--- config.mk ---
export PLATFORM = ihp-sg13g2
export DESIGN_NAME = fpu_issue_ctrl
export DESIGN_NICKNAME = d
export VERILOG_FILES = /design/src/rtl/fpu_pkg.sv /design/src/rtl/fpu_rsp_fifo.sv /design/src/rtl/fpu_issue_ctrl.sv
export SDC_FILE = /design/constraint.sdc
export NUM_CORES = 1
export LEC_CHECK = 0
export ABC_AREA = 1
export ABC_CLOCK_PERIOD_IN_PS = 1700
export BUFFER_PORTS_ARGS = -buffer_cell sg13g2_buf_2
export CORE_MARGIN = 24
export CORE_UTILIZATION = 62
export CTS_CLUSTER_DIAMETER = 120
export DETAILED_ROUTE_END_ITERATION = 10
export PLACE_DENSITY = 0.88
export SYNTH_ARGS = -nofsm -noshare
export SYNTH_HDL_FRONTEND = slang
export SYNTH_HIERARCHICAL = 1
export SYNTH_SLANG_ARGS = --single-unit
export TNS_END_PERCENT = 100
--- constraint.sdc ---
create_clock -name clk -period 1.7 [get_ports clk]
set_clock_uncertainty 0.05 [all_clocks]
set_input_delay 0 -clock clk [delete_from_list [all_inputs] [get_ports clk]]
set_output_delay 0 -clock clk [all_outputs]
set_load 0.005 [all_outputs]
--- src/rtl/fpu_pkg.sv ---
// Shared FP32 add-pipeline definitions: widths, IEEE flag bit positions, canonical qNaN, pipe latency.
package fpu_pkg;

  localparam int FP_W   = 32;
  localparam int FLAG_W = 5;

  localparam int FLG_INVALID   = 4;
  localparam int FLG_DIV_ZERO  = 3;
  localparam int FLG_OVERFLOW  = 2;
  localparam int FLG_UNDERFLOW = 1;
  localparam int FLG_INEXACT   = 0;

  localparam logic [FP_W-1:0] FP32_QNAN = 32'h7FC0_0000;

  localparam int FPU_ADD_LATENCY = 3;

  typedef logic [FP_W-1:0]   fp32_t;
  typedef logic [FLAG_W-1:0] fpu_flags_t;

endpackage

--- src/rtl/fpu_rsp_fifo.sv ---
// Show-ahead FIFO with registered head outputs; push-to-head latency 1 cycle.
// Push and pop may coincide in any state; a push into a full FIFO is dropped unless a pop frees the slot.
module fpu_rsp_fifo #(
  parameter  int WIDTH = 8,
  parameter  int DEPTH = 4,
  localparam int PTR_W = $clog2(DEPTH),
  localparam int CNT_W = $clog2(DEPTH + 1)
) (
  input  logic             clk,
  input  logic             rst,
  input  logic             i_push_vld,
  input  logic [WIDTH-1:0] i_push_dat,
  input  logic             i_pop,
  output logic             o_head_vld,
  output logic [WIDTH-1:0] o_head_dat,
  output logic [CNT_W-1:0] o_count
);

  logic [WIDTH-1:0] r_mem [DEPTH];
  logic [PTR_W-1:0] r_rd_ptr;
  logic [PTR_W-1:0] r_wr_ptr;
  logic [CNT_W-1:0] r_count;
  logic             r_head_vld;
  logic [WIDTH-1:0] r_head_dat;

  logic             w_pop;
  logic             w_push;
  logic [PTR_W-1:0] w_rd_nxt;
  logic [CNT_W-1:0] w_cnt_left;
  logic [CNT_W-1:0] w_cnt_nxt;

  always_comb begin
    w_pop      = i_pop && r_head_vld;
    w_push     = i_push_vld && ((r_count != CNT_W'(DEPTH)) || w_pop);
    w_rd_nxt   = w_pop ? r_rd_ptr + PTR_W'(1) : r_rd_ptr;
    w_cnt_left = r_count - CNT_W'(w_pop);
    w_cnt_nxt  = w_cnt_left + CNT_W'(w_push);
  end

  always_ff @(posedge clk) begin
    if (w_push) begin
      r_mem[r_wr_ptr] <= i_push_dat;
    end
  end

  always_ff @(posedge clk) begin
    if (!rst) begin
      r_rd_ptr   <= '0;
      r_wr_ptr   <= '0;
      r_count    <= '0;
      r_head_vld <= 1'b0;
      r_head_dat <= '0;
    end else begin
      if (w_push) begin
        r_wr_ptr <= r_wr_ptr + PTR_W'(1);
      end
      r_rd_ptr   <= w_rd_nxt;
      r_count    <= w_cnt_nxt;
      r_head_vld <= (w_cnt_nxt != '0);
      // With nothing left after the pop the incoming entry bypasses memory straight to the head.
      if (w_cnt_left == '0) begin
        if (w_push) begin
          r_head_dat <= i_push_dat;
        end
      end else begin
        r_head_dat <= r_mem[w_rd_nxt];
      end
    end
  end

  assign o_head_vld = r_head_vld;
  assign o_head_dat = r_head_dat;
  assign o_count    = r_count;

endmodule

--- src/rtl/fpu_issue_ctrl.sv ---
// Issues tagged FP32 add requests to a fixed-latency FPU and collects results into a credit-protected FIFO.
// Accept-to-response latency LATENCY+2 cycles; req_ready drops once in-flight plus buffered ops reach DEPTH.
module fpu_issue_ctrl
  import fpu_pkg::*;
#(
  parameter int LATENCY = FPU_ADD_LATENCY,
  parameter int DEPTH   = 4,
  parameter int TAG_W   = 4
) (
  input  logic              clk,
  input  logic              rst,
  input  logic              req_valid,
  output logic              req_ready,
  input  logic [FP_W-1:0]   req_a,
  input  logic [FP_W-1:0]   req_b,
  input  logic [TAG_W-1:0]  req_tag,
  output logic              fpu_start,
  output logic [FP_W-1:0]   fpu_a,
  output logic [FP_W-1:0]   fpu_b,
  input  logic              fpu_valid,
  input  logic [FP_W-1:0]   fpu_result,
  input  logic [FLAG_W-1:0] fpu_flags,
  output logic              rsp_valid,
  input  logic              rsp_ready,
  output logic [FP_W-1:0]   rsp_result,
  output logic [FLAG_W-1:0] rsp_flags,
  output logic [TAG_W-1:0]  rsp_tag,
  input  logic              clear_flags,
  output logic [FLAG_W-1:0] acc_flags,
  output logic              protocol_err,
  output logic              busy
);

  localparam int CNT_W = $clog2(DEPTH + 1);
  localparam logic [CNT_W:0] DEPTH_CREDIT = (CNT_W + 1)'(DEPTH);

  typedef struct packed {
    logic [FP_W-1:0]   result;
    logic [FLAG_W-1:0] flags;
    logic [TAG_W-1:0]  tag;
  } rsp_ent_t;

  logic                r_start;
  logic [FP_W-1:0]     r_a;
  logic [FP_W-1:0]     r_b;
  logic [TAG_W-1:0]    r_tag;
  logic [LATENCY-1:0]  r_slot_vld;
  logic [TAG_W-1:0]    r_slot_tag [LATENCY];
  logic [CNT_W-1:0]    r_inflight;
  logic [FLAG_W-1:0]   r_acc;
  logic                r_err;

  logic                w_accept;
  logic                w_expected;
  logic                w_capture;
  logic [CNT_W-1:0]    w_count;
  rsp_ent_t            w_push_ent;
  rsp_ent_t            w_head_ent;

  // Credit is derived from registers only, so a pop frees a slot starting the following cycle.
  assign req_ready  = ({1'b0, r_inflight} + {1'b0, w_count}) < DEPTH_CREDIT;
  assign w_accept   = req_valid && req_ready;
  assign w_expected = r_slot_vld[LATENCY-1];
  assign w_capture  = fpu_valid && w_expected;
  assign w_push_ent = '{result: fpu_result, flags: fpu_flags, tag: r_slot_tag[LATENCY-1]};

  always_ff @(posedge clk) begin
    if (!rst) begin
      r_start    <= 1'b0;
      r_a        <= '0;
      r_b        <= '0;
      r_tag      <= '0;
      r_slot_vld <= '0;
      for (int i = 0; i < LATENCY; i++) begin
        r_slot_tag[i] <= '0;
      end
      r_inflight <= '0;
      r_acc      <= '0;
      r_err      <= 1'b0;
    end else begin
      r_start <= w_accept;
      if (w_accept) begin
        r_a   <= req_a;
        r_b   <= req_b;
        r_tag <= req_tag;
      end
      // Slot k holds the op started k+1 cycles ago; the last slot lines up with the FPU strobe.
      r_slot_vld[0] <= r_start;
      r_slot_tag[0] <= r_tag;
      for (int i = 1; i < LATENCY; i++) begin
        r_slot_vld[i] <= r_slot_vld[i-1];
        r_slot_tag[i] <= r_slot_tag[i-1];
      end
      r_inflight <= r_inflight + CNT_W'(w_accept) - CNT_W'(w_expected);
      r_acc      <= (clear_flags ? '0 : r_acc) | (w_capture ? fpu_flags : '0);
      if (fpu_valid != w_expected) begin
        r_err <= 1'b1;
      end
    end
  end

  fpu_rsp_fifo #(
    .WIDTH ($bits(rsp_ent_t)),
    .DEPTH (DEPTH)
  ) u_rsp_fifo (
    .clk        (clk),
    .rst        (rst),
    .i_push_vld (w_capture),
    .i_push_dat (w_push_ent),
    .i_pop      (rsp_ready),
    .o_head_vld (rsp_valid),
    .o_head_dat (w_head_ent),
    .o_count    (w_count)
  );

  assign fpu_start    = r_start;
  assign fpu_a        = r_a;
  assign fpu_b        = r_b;
  assign rsp_result   = w_head_ent.result;
  assign rsp_flags    = w_head_ent.flags;
  assign rsp_tag      = w_head_ent.tag;
  assign acc_flags    = r_acc;
  assign protocol_err = r_err;
  assign busy         = (r_inflight != '0) || (w_count != '0);

endmodule

==> impl_metrics.toml <==
[final_layout]
multi_input_area_sq_um = 8980
syn_to_final_growth_pct = 29.8
fillers = 1504
final_nets = 2619
seq_area_sq_um = 15000
layout-drive-gt1-share_pct = 12.2
antenna_cells = 0
final_common_cell = "nand2_1"
fin_area_sq_um = 35100
final_cell_mix = "nand2_1, tiehi, dfrbpq_1"
stdcell_count = 2508
fin_util_pct = 82.4

[detailed_routing]
viasPerCell = 5.75
remaining_drc_errors = 0
drt_pass1_iterations = 5
dr.first_iter.drc_count = 1258
wl_per_cell_um = 26.2
wl_um = 65700
ant_nets = 0
vias = 14400

[min_path]
hp-class = "in2reg"
whs_path_depth = 6

[placed_design]
dpl-instance-area_sq_um = 31100
portBuffers = 225
gp_congestion = 0.605
dpl.cell_count = 2335
hpwl_um = 44400

[synth]
synth-compound-area-share_pct = 11.7
ys_warn_count = 5
synth_area_leaders = "dfrbpq_1, nand2_1, nand3_1"
netlist_instances = 1751
yosysSeqAreaShare_pct = 55.4
ys_types = 25
synth_top_area_cell = "dfrbpq_1"
synth_xor_area_share_pct = 0.536
yosysTopAreaCellShare_pct = 55.4
synth_area_per_cell_sq_um = 15.5
synth_area_sq_um = 27100
ys.flop_type = "dfrbpq_1"
ys_ff_latch = 306
synth_comb_area_leader = "simple AND/OR/NAND/NOR gates"
synthMuxAreaShare_pct = 0
yosys.area_share.simple_pct = 21.0

[timing]
max_freq_mhz = 626
finalCriticalPeriod_ns = 1.60
drv_fanout = 0
setup_viol = 0
slew_headroom_pct = 88.3
whs_ns = 0.160
slew_viol_final = 0
worstMarginPinSlew_ns = 0.292
timing.final.crit_share_pct = 94.0
finalHoldViolations = 0

[clock_network]
cts_root_buffer = "buf_8"
clockBufferDepth = 3
cts_max_level = 3
numCtsBuffers = 48
clkTransAtPathRegs_ns = 0.03
clk_latency_ns = 0.31
cts_tree = "done"
clock_sinks = 306

[power]
power_uw = 20900
p_per_area_nw_per_um2 = 594
total_leakage_power_uw = 0.759
ir_drop_v = 0.0350

[worst_setup_path]
critPathRequiredTime_ns = 1.81
crit_fanout = 8
crit_path_start_kind = "flip-flop"
cp.arrival_ns = 1.71
r2r_cells = 10
critPathKind = "reg2reg"
cp-end-kind = "flip-flop"

[floorplan]
io_pins = 226
initial_core_util_pct = 63.5
core.rowCount = 54
taps = 0
die-area_sq_um = 66000
die_w_um = 257
chipHeight_um = 257
core_sq_um = 42600

[flow_run]
max_cap_viol_count = 0

[outcome]
status = "finished clean"

[global_route]
grt_pass1_wl_um = 101000
grt_max_degree = 9
grt_overflow = 0
grt_pass1_vias = 14200
grt_usage_pct = 13.0
antenna_found_initial = 0
[what timing repair did]
item | in CTS | in global routing
setup endpoints to repair | 0 | 26
endpoints found under the hold margin | 227 | 0
setup buffers | 0 | 9
gates resized for setup | 0 | 4
hold buffers | 114 | 0
[layer usage]
layer	part of all wire (%)	wire [um]	vias up	global-route usage [%]
Metal1	-	-	7036	-
Metal2	50	32600	6512	33.3
Metal3	42	27400	855	19.2
Metal4	8.5	5550	12	1.23
Metal5	0.11	74	-	0
[registers in the layout, summed over array words and instances, names as in the netlist]
name and flops:
r_tag 4, u_rsp_fifo/r_mem 164, r_inflight 3, u_rsp_fifo/o_head_dat 41, r_slot_tag 12, u_rsp_fifo/r_rd_ptr 2
fpu_b 32, acc_flags 5, r_slot_vld 3, u_rsp_fifo/o_head_vld 1, u_rsp_fifo/r_wr_ptr 2, fpu_a 32
u_rsp_fifo/o_count 3, protocol_err 1, fpu_start 1
[synth_stat cells (3+ instances only)]
cell type and count:
a22oi_1 9, a21oi_1 107, buf_4 15, buf_1 40, nand2_2 4, o21ai_1 230, buf_8 30, nand2_1 323
inv_1 265, xnor2_1 9, dfrbpq_1 306, nand2b_1 83, nand3_1 252, nor2_2 3, buf_2 43, nor2_1 17
nor3_1 3
[where the power goes]
part / total (uW) / internal [uW] / switching, uW
Combinational: 3750 / 1480 / 2280
Sequential: 11200 / 10800 / 341
Clock: 5950 / 3880 / 2070
Total: 20900 / 16200 / 4690
[final timing paths]
check	startpoint	to	slack (ns)
min reg2reg	r_slot_tag[0][5]	r_slot_tag[0][9]	0.20
min	rsp_ready	u_rsp_fifo/o_count[0]	0.16
max	r_inflight[0]	fpu_b[26]	0.10
max reg2reg	r_inflight[0]	fpu_b[26]	0.10
[worst max-delay path: stages, from the launching register on]
cell and delay (ns):
dfrbpq_1 0.22, nand2_1 0.07, nor2_1 0.08, nor2_2 0.06, nand2_2 0.06, buf_8 0.09, buf_2 0.11, buf_4 0.13
o21ai_1 0.06, dlygate4sd3_1 0.40, a21oi_1 0.12
[kinds of logic (layout without fill, tap and decap cells)]
kind of cell / count (synthesis) / count (layout)
other: 2 / 306
xor gates and xnor gates: 10 / 10
AOI/OAI and AO/OA: 346 / 346
DFF: 306 / 306
and+or+nand+nor: 692 / 692
buffers and inverters: 395 / 848
[through the flow]
| stage | setup slack (ns) | setup TNS, ns |
|---|---|---|
| after global routing | -0.00557 | -0.00557 |
| after CTS | 0.0402 | 0 |
| final | 0.103 | 0 |
| after global placement | 0.225 | 0 |
| after detailed placement | 0.120 | 0 |
| after floorplan | 0.513 | 0 |
[layout make-up]
class	instances	area share, %
Timing Repair Buffer	531	15.3
Multi-Input combinational cell	1048	25.6
Clock buffer	50	5.90
Inverter	267	4.16
Sequential cell	306	42.7
Tie cell	306	6.33
Power figures use the tool's default switching activity.
